===== config.mk =====
export PLATFORM = asap7
export DESIGN_NAME = dco_id_counter
export DESIGN_NICKNAME = d
export VERILOG_FILES = /design/src/rtl/dco_id_counter.sv
export SDC_FILE = /design/constraint.sdc
export NUM_CORES = 1
export LEC_CHECK = 0
export BUFFER_PORTS_ARGS = -buffer_cell BUFx2_ASAP7_75t_R
export CAP_MARGIN = 20
export CORE_ASPECT_RATIO = 0.9
export CORE_MARGIN = 1.2
export CORE_UTILIZATION = 54
export CORNER = WC
export DETAILED_ROUTE_END_ITERATION = 7
export GPL_TIMING_DRIVEN = 1
export PLACE_DENSITY_LB_ADDON = 0.2
export SETUP_SLACK_MARGIN = 20.0
export SLEW_MARGIN = 20
export SYNTH_ARGS = -nofsm -noshare
export SYNTH_HDL_FRONTEND = slang
export SYNTH_SLANG_ARGS = --single-unit

===== constraint.sdc =====
# times in ps, capacitances in fF
create_clock -name clk -period 660 [get_ports clk]
set_clock_uncertainty 10 [all_clocks]
set_input_delay 132 -clock clk [delete_from_list [all_inputs] [get_ports clk]]
set_output_delay 132 -clock clk [all_outputs]
set_load 5 [all_outputs]

===== src/rtl/dco_id_counter.sv =====
`default_nettype none
// ============================================================================
//  Module   : dco_id_counter
//  Purpose  : DPLL increment/decrement counter stage. Inserts or deletes pulses
//             in a nominal clk/2 stream from loop-filter carry/borrow requests,
//             then divides the stream by a programmable N to recover the clock.
//  Revision : 1.0 - initial release
// ============================================================================
module dco_id_counter #(
    parameter int N_WIDTH = 8
) (
    input  logic               clk,
    input  logic               reset,
    input  logic               enable,
    input  logic               carry,
    input  logic               borrow,
    input  logic [N_WIDTH-1:0] nDiv,
    output logic               idOut,
    output logic               fOut,
    output logic               wrapPulse,
    output logic [3:0]         pendCount,
    output logic               satFlag
);

    localparam logic [3:0]         c_PEND_MAX = 4'b0111;
    localparam logic [3:0]         c_PEND_MIN = 4'b1001;
    localparam logic [N_WIDTH-1:0] c_DIV_MIN  = N_WIDTH'(2);

    // Slot phase, pending correction and divider state
    logic               ph_q,        ph_d;
    logic [3:0]         pend_q,      pend_d;
    logic [N_WIDTH-1:0] div_count_q, div_count_d;
    logic [N_WIDTH-1:0] div_latch_q, div_latch_d;

    // Registered outputs
    logic               id_out_q,    id_out_d;
    logic               f_out_q,     f_out_d;
    logic               wrap_q,      wrap_d;
    logic               sat_q,       sat_d;

    // Combinational decision terms
    logic               w_pend_neg;
    logic               w_pend_pos;
    logic               w_pulse;
    logic signed [4:0]  w_cons;
    logic signed [4:0]  w_sum;
    logic               w_sat_hi;
    logic               w_sat_lo;
    logic               w_last;
    logic [N_WIDTH-1:0] w_count_nxt;
    logic [N_WIDTH-1:0] w_eff_ndiv;
    logic [N_WIDTH:0]   w_half_latch;

    assign w_pend_neg = pend_q[3];
    assign w_pend_pos = ~pend_q[3] & (|pend_q[2:0]);

    // Scheduled slots are dropped while corrections are owed negative;
    // idle slots are filled while corrections are owed positive.
    always_comb begin
        w_pulse = 1'b0;
        w_cons  = 5'sd0;
        if (ph_q) begin
            if (w_pend_neg) begin
                w_cons = 5'sd1;
            end else begin
                w_pulse = 1'b1;
            end
        end else if (w_pend_pos) begin
            w_pulse = 1'b1;
            w_cons  = -5'sd1;
        end
    end

    assign w_sum    = $signed({pend_q[3], pend_q}) + w_cons
                    + $signed({4'b0000, carry}) - $signed({4'b0000, borrow});
    assign w_sat_hi = (w_sum > 5'sd7);
    assign w_sat_lo = (w_sum < -5'sd7);

    assign w_last       = (div_count_q == (div_latch_q - N_WIDTH'(1)));
    assign w_count_nxt  = w_last ? '0 : (div_count_q + N_WIDTH'(1));
    assign w_eff_ndiv   = (nDiv < c_DIV_MIN) ? c_DIV_MIN : nDiv;
    assign w_half_latch = ({1'b0, div_latch_q} + (N_WIDTH+1)'(1)) >> 1;

    always_comb begin
        ph_d        = ph_q;
        pend_d      = pend_q;
        div_count_d = div_count_q;
        div_latch_d = div_latch_q;
        id_out_d    = 1'b0;
        f_out_d     = f_out_q;
        wrap_d      = 1'b0;
        sat_d       = 1'b0;

        if (enable) begin
            ph_d     = ~ph_q;
            id_out_d = w_pulse;
            sat_d    = w_sat_hi | w_sat_lo;

            if (w_sat_hi) begin
                pend_d = c_PEND_MAX;
            end else if (w_sat_lo) begin
                pend_d = c_PEND_MIN;
            end else begin
                pend_d = w_sum[3:0];
            end

            // Duty decode uses the ratio of the period just completed.
            if (w_pulse) begin
                div_count_d = w_count_nxt;
                f_out_d     = ({1'b0, w_count_nxt} < w_half_latch);
                wrap_d      = w_last;
                if (w_last) begin
                    div_latch_d = w_eff_ndiv;
                end
            end
        end
    end

    always_ff @(posedge clk or negedge reset) begin
        if (!reset) begin
            ph_q        <= 1'b0;
            pend_q      <= 4'b0000;
            div_count_q <= '0;
            div_latch_q <= c_DIV_MIN;
            id_out_q    <= 1'b0;
            f_out_q     <= 1'b0;
            wrap_q      <= 1'b0;
            sat_q       <= 1'b0;
        end else begin
            ph_q        <= ph_d;
            pend_q      <= pend_d;
            div_count_q <= div_count_d;
            div_latch_q <= div_latch_d;
            id_out_q    <= id_out_d;
            f_out_q     <= f_out_d;
            wrap_q      <= wrap_d;
            sat_q       <= sat_d;
        end
    end

    assign idOut     = id_out_q;
    assign fOut      = f_out_q;
    assign wrapPulse = wrap_q;
    assign pendCount = pend_q;
    assign satFlag   = sat_q;

endmodule
`default_nettype wire


==> flow_summary.toml, run 1 <==
[logic_synthesis]
synth_area_per_cell_um2 = 0.130
async_flop_share = 1.00
ys.flop_type = "DFFASRHQNx1"
yosysSeqAreaShare = 0.302
ys_types = 37
netlist_area_um2 = 31.3
yosysWarnings = 1
synthCells = 241
ys_ff_latch = 25

[setup_path]
cp-end-kind = "flop"
crit_top_cell = "OA21x2"
critical-path-top-delay-family = "adder cells"
required_ps = 735
crit_buf_inv = 1
startpoint_type = "flop"
path_cells = "AND3x1 > OR3x1 > OA21x2 > FAx1 > INVx1 > FAx1 > OR2x2 > MAJx2 > OA21x2 > OA21x2 > OR3x1 > OA21x2"
arrival_ps = 716
worstSetupPathType = "flop to flop"
cp_max_fo = 5
slowest_delay_ps = 114
cpMaxStageDelayCell = "FAx1"

[sta]
finalHoldViolCount = 0
rsz0062_at_grt = "yes"
slew_violations = 0
min_period_ps = 642
worstMarginPinSlew_ps = 166
fmax_mhz = 1560
fin_ws_ps = 18.5
hold_ws_ps = 58.4
setup_viol = 0
slew_headroom = 0.481
finalSetupTns_ps = 0
timing.final.crit_share = 0.972

[grt]
top_usage_layer = "M2"
grt_use_m3 = 0.130
grt_overflow = 0
m4_usage = 0.0151
m2_usage = 0.164
grt.total_usage = 0.0674
grt_max_degree = 26
grt_pass1_wl_um = 885
grt_pass1_vias = 2042

[cells_and_area]
final_area_um2 = 35.4
utilization = 0.636
diodes = 0
final_cells = 345
fillers = 328
layout_commonest_cell = "BUFx2"
area_delta_synth_final_pct = 13.1
drive_above_1_share = 0.365
layout_common_cells = "BUFx2 (43), AO21x1 (34), INVx1 (25), DFFASRHQNx1 (25), TIEHIx1 (25)"
fin_nets = 309

[die]
placementRows = 26
die-area_um2 = 100
start_util = 0.563
fp.dieW_um = 10.4
io_pins = 21
design.core.area_um2 = 55.7
fp.dieH_um = 9.63

[power]
p_leak_nw = 402
ir_drop_mv = 1.42
power.density_nw_per_um2 = 6240
power_uw = 221

[clock_tree]
cts-root-buf = "BUFx2"
clock-sinks = 25
cts_buffers = 3
cts_tree = "done"
clock_latency_ps = 76
cts.path.max_buffers = 2
clkTransAtPathRegs_ps = 69
postCtsHoldBufs = 0
h-tree-depth = 1

[detailed_routing]
num_vias = 2286
via_per_inst = 6.63
wl_per_cell_um = 1.55
drc = 0
drt_pre_antenna_iters = 4
wirelength_um = 534
antenna_left = 0
drt_iter0_drc = 57

[place]
place_inst = 336
io_buffers = 20
gp_congestion = 0.550
dp_slack_ps = -5.16
dpl-instance-area_um2 = 34.7
hpwl_um = 425

[min_path]
hp-class = "input port to asynchronous set/reset pin"

[flow_run]
drv_cap = 0

[status]
status = "completed"
-- report_power, final --
group	total [mW]	switching [mW]	internal [mW]
sequential	0.0546	0.0111	0.0435
combinational	0.147	0.0686	0.0783
clock	0.0193	0.0106	0.00868
-- final timing paths --
check                      slack (ps)        endpoint  cells after the start         start
setup / recovery                   18    pendCount[1]                     12  pendCount[1]
hold / removal                     58    pendCount[0]                      1         reset
setup reg to reg                   18    pendCount[1]                     12  pendCount[1]
hold reg to reg                    72            fOut                      1          fOut
max in group asynchronous         495  div_latch_q[1]                      1         reset
min in group clk                   68  div_latch_q[2]                      2       nDiv[2]
-- cells in the mapped netlist, types with 3 or more instances --
cell type    instances  area share
AO21x1              34       0.095
INVx1               26       0.036
DFFASRHQNx1         25        0.30
OA21x2              17       0.055
AND2x2              11       0.031
AND3x1              11       0.031
OR3x1               11       0.031
NAND2x1              8       0.022
XNOR2x1              8       0.045
XNOR2x2              8       0.041
BUFx6f               7       0.033
NOR2x1               7       0.020
BUFx2                6       0.014
OAI21x1              6       0.022
OR2x2                6       0.017
OR4x1                5       0.016
XOR2x2               5       0.026
AND4x1               4       0.013
NAND3x1              4       0.020
OA211x2              4       0.015
AOI21x1              3       0.011
MAJx2                3       0.013
-- cell families after synthesis --
logic type,Yosys count,share of synthesized area
AOI/OAI and AO/OA,71,0.228
xor gates and xnor gates,21,0.111
adders and majority gates,5,0.0256
buffers and inverters,44,0.0995
DFF,25,0.302
other,1,0.00140
and+or+nand+nor,74,0.232
-- cell type report --
type / instances / area [um^2] / share of cell area
tap: 52 / 1.52 / 0.0428
multi-input combinational: 171 / 18.7 / 0.528
inverter: 27 / 1.22 / 0.0346
tie: 25 / 1.09 / 0.0309
clock buffer: 4 / 0.423 / 0.0119
sequential: 25 / 9.48 / 0.267
timing repair buffer: 41 / 3.00 / 0.0847
-- registers in the layout (all words and copies together), names as in the netlist --
signal / flops
fOut: 1
pendCount: 4
div_latch_q: 8
ph_q: 1
div_count_q: 8
satFlag: 1
wrapPulse: 1
idOut: 1
-- routing by layer --
| metal | routed length [um] | vias up |
|---|---|---|
| M1 | - | 882 |
| M2 | 227 | 1266 |
| M3 | 246 | 124 |
| M4 | 45 | 14 |
| M5 | 13 | 0 |
| M6 | 0 | 0 |
| M7 | 0 | - |
-- timing repair --
item | in CTS | in global routing
setup buffers | 2 | 3
resized for setup | 0 | 0
endpoints found under the setup margin | 2 | 3
cloned | 0 | 0
pin swaps | 1 | 5
(Power assumes the default switching activity.)
==> inputs of run 2 (changes only) <==
- CORE_ASPECT_RATIO: 0.9 -> 0.5
==> run 2 against run 1 <==
  * Clock power is 4% lower
  * Die area is 2.1% higher
  * Worst hold slack better by 4.5 ps
  * Non-clock buffer count is 1 higher
  * Critical path depth stayed put
  * Global-route usage hardly changed
  * Count of clock-buffer cells in the layout is 1 lower
  * Cell count is 3.8% lower
  * Final area is 1.0% lower
  * Critical path type unchanged
  * Largest power group unchanged
==> flow_summary.toml, run 2 (synthesized netlist as in run 1, its figures left out) <==
[status]
status = "completed"

[cells_and_area]
utilization = 0.640
register_area_um2 = 9.48
diodes = 0
fin_nets = 310
layout_common_cells = "BUFx2 (41), AO21x1 (34), INVx1 (25), DFFASRHQNx1 (25), TIEHIx1 (25)"
fillers = 319
layout_commonest_cell = "BUFx2"
drive_above_1_share = 0.367
multi_input_area_um2 = 18.7
area_delta_synth_final_pct = 11.9

[sta]
fin_ws_ps = 36.3
min_period_ps = 624
slew_headroom = 0.459
setup_viol = 0
worstMarginPinSlew_ps = 173
finalHoldViolCount = 0
timing.final.crit_share = 0.945
finalSetupTns_ps = 0
fmax_mhz = 1600
rsz0062_at_grt = "no"
slew_violations = 0
hold_ws_ps = 62.9

[detailed_routing]
antenna_left = 0
drt_iter0_drc = 49
drc = 0
drt_pre_antenna_iters = 3
via_per_inst = 6.90
num_vias = 2291
wirelength_um = 560
wl_per_cell_um = 1.69

[setup_path]
startpoint_type = "flop"
r2r-start = "pendCount[2]"
startpoint = "pendCount[2]"
required_ps = 731
worstSetupPathType = "flop to flop"
cp_max_fo = 4
arrival_ps = 695
cp-end-kind = "flop"

[clock_tree]
clock_latency_ps = 79
cts.path.max_buffers = 2
cts_resized = 0
clkTransAtPathRegs_ps = 43
cts-root-buf = "BUFx4"
h-tree-depth = 1
cts_tree = "done"
clock-sinks = 25
postCtsHoldBufs = 0
cts_buffers = 3

[place]
io_buffers = 20
gp_congestion = 0.571
hpwl_um = 431
dp_slack_ps = -1.65

[power]
p_sw_uw = 91.6
p_sw_frac = 0.414
clkPwrFrac = 0.084
p_comb_frac = 0.677
power_uw = 222
ir_drop_mv = 3.14
p_leak_nw = 403
power.density_nw_per_um2 = 6320
power_frac_seq = 0.239
intPower_uw = 130

[grt]
grt_overflow = 0
grt_max_degree = 26
grt_pass1_vias = 2189
grt.total_usage = 0.0677
grt_pass1_wl_um = 926

[die]
die-area_um2 = 103
design.core.area_um2 = 54.9
fp.dieW_um = 13.2
start_util = 0.572
placementRows = 19
io_pins = 21
fp.dieH_um = 7.79

[flow_run]
drv_cap = 0

[min_path]
hp-class = "input port to asynchronous set/reset pin"
## run 2: cell types whose count changed in the layout (fill, tap and decap cells not counted), sizes merged
cell / previous run / this run
INV: 27 / 28
## run 2: timing repair
item | 4_1_cts | 5_1_grt
setup buffers | 2 | 4
endpoints found under the setup margin | 2 | 2
pin swaps | 1 | 2
## run 2: power by group through the flow
stage	clock, mW	combinational, mW	sequential (mW)
floorplan	0	0.131	0.0527
global placement	0	0.141	0.0539
detailed placement	0	0.143	0.0540
CTS	0.0189	0.146	0.0530
global route	0.0200	0.157	0.0537
finish	0.0186	0.150	0.0529
## run 2: area by class of cell
| cell class | count | area share |
|---|---|---|
| clock buffer | 3 | 0.00873 |
| clock inverter | 1 | 0.00249 |
| inverter | 27 | 0.0349 |
| multi-input combinational | 171 | 0.533 |
| sequential | 25 | 0.270 |
| tap | 38 | 0.0316 |
| tie | 25 | 0.0312 |
| timing repair buffer | 42 | 0.0877 |
## run 2: critical path, stage by stage, from the launching register on
cell         delay [ps]
DFFASRHQNx1         100
AND3x1               36
OR3x1                42
OA21x2               31
FAx1                 33
INVx1                28
FAx1                105
OR2x2                50
MAJx2                45
OA21x2               40
OA21x2               37
OR3x1                41
OA21x2               27
## run 2: final timing paths
path,to,slack [ps],cells after the start
worst max-delay path,pendCount[1],36,12
worst min-delay path,div_count_q[6],63,1
worst max register to register,pendCount[1],36,12
worst min register to register,fOut,72,1
max in group asynchronous,div_latch_q[1],490,1
min in group clk,div_latch_q[4],68,2
## run 2: per-layer routing
layer	up-vias	part of all wire	wire length, um	track usage
M7	-	0	0	0
M6	0	0	0	0
M5	0	0.030	17	0.0161
M4	14	0.082	46	0.0208
M3	113	0.51	284	0.147
M2	1278	0.38	211	0.144
M1	886	-	-	-
## run 2: stage by stage
step           cell area, um^2  cells
2_1_floorplan             32.5    265
3_3_place_gp              34.2    322
3_5_place_dp              34.2    322
4_1_cts                   34.8    328
5_1_grt                   35.1    332
6_report                  35.1    332
==> inputs of run 3 (changes only) <==
- CORE_ASPECT_RATIO: 0.5 -> 0.75
- CORE_UTILIZATION: 54 -> 30
==> run 3 against run 2 <==
  * Sequential share of layout area shrank 0.70 points
  * Fmax fell by 0.97%
  * First-iteration DRC count is 71% higher
  * Sequential cell count is the same
==> flow_summary.toml, run 3 (synthesized netlist as in run 1, its figures left out) <==
[status]
status = "completed"

[power]
power.density_nw_per_um2 = 6180
p_sw_frac = 0.411
p_sw_uw = 91.5
clkPwrFrac = 0.090
p_comb_frac = 0.670
power_frac_seq = 0.240
p_leak_nw = 408
ir_drop_mv = 1.63
intPower_uw = 131
power_uw = 223

[sta]
slew_violations = 0
rsz0062_at_grt = "yes"
timing.final.crit_share = 0.954
finalHoldViolCount = 0
fmax_mhz = 1590
slew_headroom = 0.443
min_period_ps = 630
finalSetupTns_ps = 0
fin_ws_ps = 30.2
setup_viol = 0
worstMarginPinSlew_ps = 178

[die]
die-area_um2 = 160
placementRows = 32
fp.dieW_um = 14.2
start_util = 0.310
io_pins = 21
design.core.area_um2 = 101
fp.dieH_um = 11.3

[detailed_routing]
drt_pre_antenna_iters = 2
drt_iter0_drc = 84
drc = 0
antenna_left = 0
wl_m2_um = 278
wl_m4_um = 34
wl_m3_um = 260
wl_per_cell_um = 1.65
wirelength_um = 593
via_per_inst = 6.24
num_vias = 2239

[cells_and_area]
area_delta_synth_final_pct = 14.9
register_area_um2 = 9.48
layout_common_cells = "BUFx2 (41), AO21x1 (34), INVx1 (25), DFFASRHQNx1 (25), TIEHIx1 (25)"
utilization = 0.356
fin_nets = 311
layout_commonest_cell = "BUFx2"
drive_above_1_share = 0.369
multi_input_area_um2 = 18.7
fillers = 539
final_cells = 359
diodes = 0

[place]
gp_congestion = 0.544
hpwl_um = 464
io_buffers = 20
place_inst = 350
dp_slack_ps = 0.496

[setup_path]
cp-end-kind = "flop"
cpMaxStageDelayCell = "FAx1"
critical-path-top-delay-family = "adder cells"
crit_top_cell = "OA21x2"
startpoint = "pendCount[1]"
worstSetupPathType = "flop to flop"
required_ps = 735
path_cells = "AND3x1 > OR3x1 > OA21x2 > FAx1 > INVx1 > FAx1 > OR2x2 > MAJx2 > OA21x2 > OA21x2 > OR3x1 > OA21x2"
crit_buf_inv = 1
cp_max_fo = 5
r2r-start = "pendCount[1]"
arrival_ps = 704
startpoint_type = "flop"
slowest_delay_ps = 110

[grt]
grt_pass1_wl_um = 990
m4_usage = 0.0164
grt_max_degree = 26
m2_usage = 0.124
grt_pass1_vias = 2077
grt_use_m3 = 0.0842
top_usage_layer = "M2"
grt.total_usage = 0.0481
grt_overflow = 0

[clock_tree]
cts_resized = 0
clock-sinks = 25
h-tree-depth = 1
cts.path.max_buffers = 2
clock_latency_ps = 81
clkTransAtPathRegs_ps = 46
postCtsHoldBufs = 0
cts_tree = "done"
cts_buffers = 3
cts-root-buf = "BUFx4"

[min_path]
hp-class = "input port to asynchronous set/reset pin"

[flow_run]
drv_cap = 0
## run 3: cell count changes in the layout (fill, tap and decap cells not counted)
cell | previous run | this run
INVx6 | 0 | 1
INVx4 | 1 | 0
BUFx6f | 0 | 1
## run 3: timing repair
item	4_1_cts	5_1_grt
setup endpoints to repair	2	3
setup buffers	2	3
pin swaps	1	6
## run 3: area by class of cell
class | instances | share of cell area
well taps | 64 | 0.0518
tie cells | 25 | 0.0304
inverters | 27 | 0.0340
repair buffers | 43 | 0.0895
clock buffers | 3 | 0.00850
clock inverters | 1 | 0.00324
flip-flops and latches | 25 | 0.263
multi-input cells | 171 | 0.519
## run 3: routing by layer
metal,up-vias,share of wire
M1,887,-
M2,1252,0.47
M3,80,0.44
M4,20,0.057
M5,0,0.032
M6,0,0
M7,-,0
## run 3: worst reg2reg max path: stages, from the launching register on
cell,delay [ps]
DFFASRHQNx1,102
AND3x1,40
OR3x1,46
OA21x2,30
FAx1,31
INVx1,28
FAx1,110
OR2x2,51
MAJx2,42
OA21x2,40
OA21x2,36
OR3x1,41
OA21x2,27
## run 3: path summary, 6_finish.rpt
check	to	slack (ps)	cells past startpoint
max	pendCount[1]	30	12
min	div_count_q[1]	62	1
max reg2reg	pendCount[1]	30	12
min reg2reg	fOut	72	1
max in group asynchronous	div_latch_q[1]	496	1
min in group clk	div_latch_q[4]	66	2
## run 3: per-stage QoR
step	instance area, um^2	hold slack [ps]
floorplan	32.5	69.6
global placement	35.2	73.3
detailed placement	35.2	75.1
CTS	35.7	64.7
global route	36.0	64.6
finish	36.0	62.1
## run 3: power by group through the flow
stage / Combinational, mW / Sequential [mW] / Clock [mW]
2_1_floorplan: 0.131 / 0.0527 / 0
4_1_cts: 0.146 / 0.0536 / 0.0207
5_1_grt: 0.157 / 0.0545 / 0.0219
3_5_place_dp: 0.143 / 0.0548 / 0
3_3_place_gp: 0.143 / 0.0546 / 0
6_report: 0.149 / 0.0534 / 0.0201
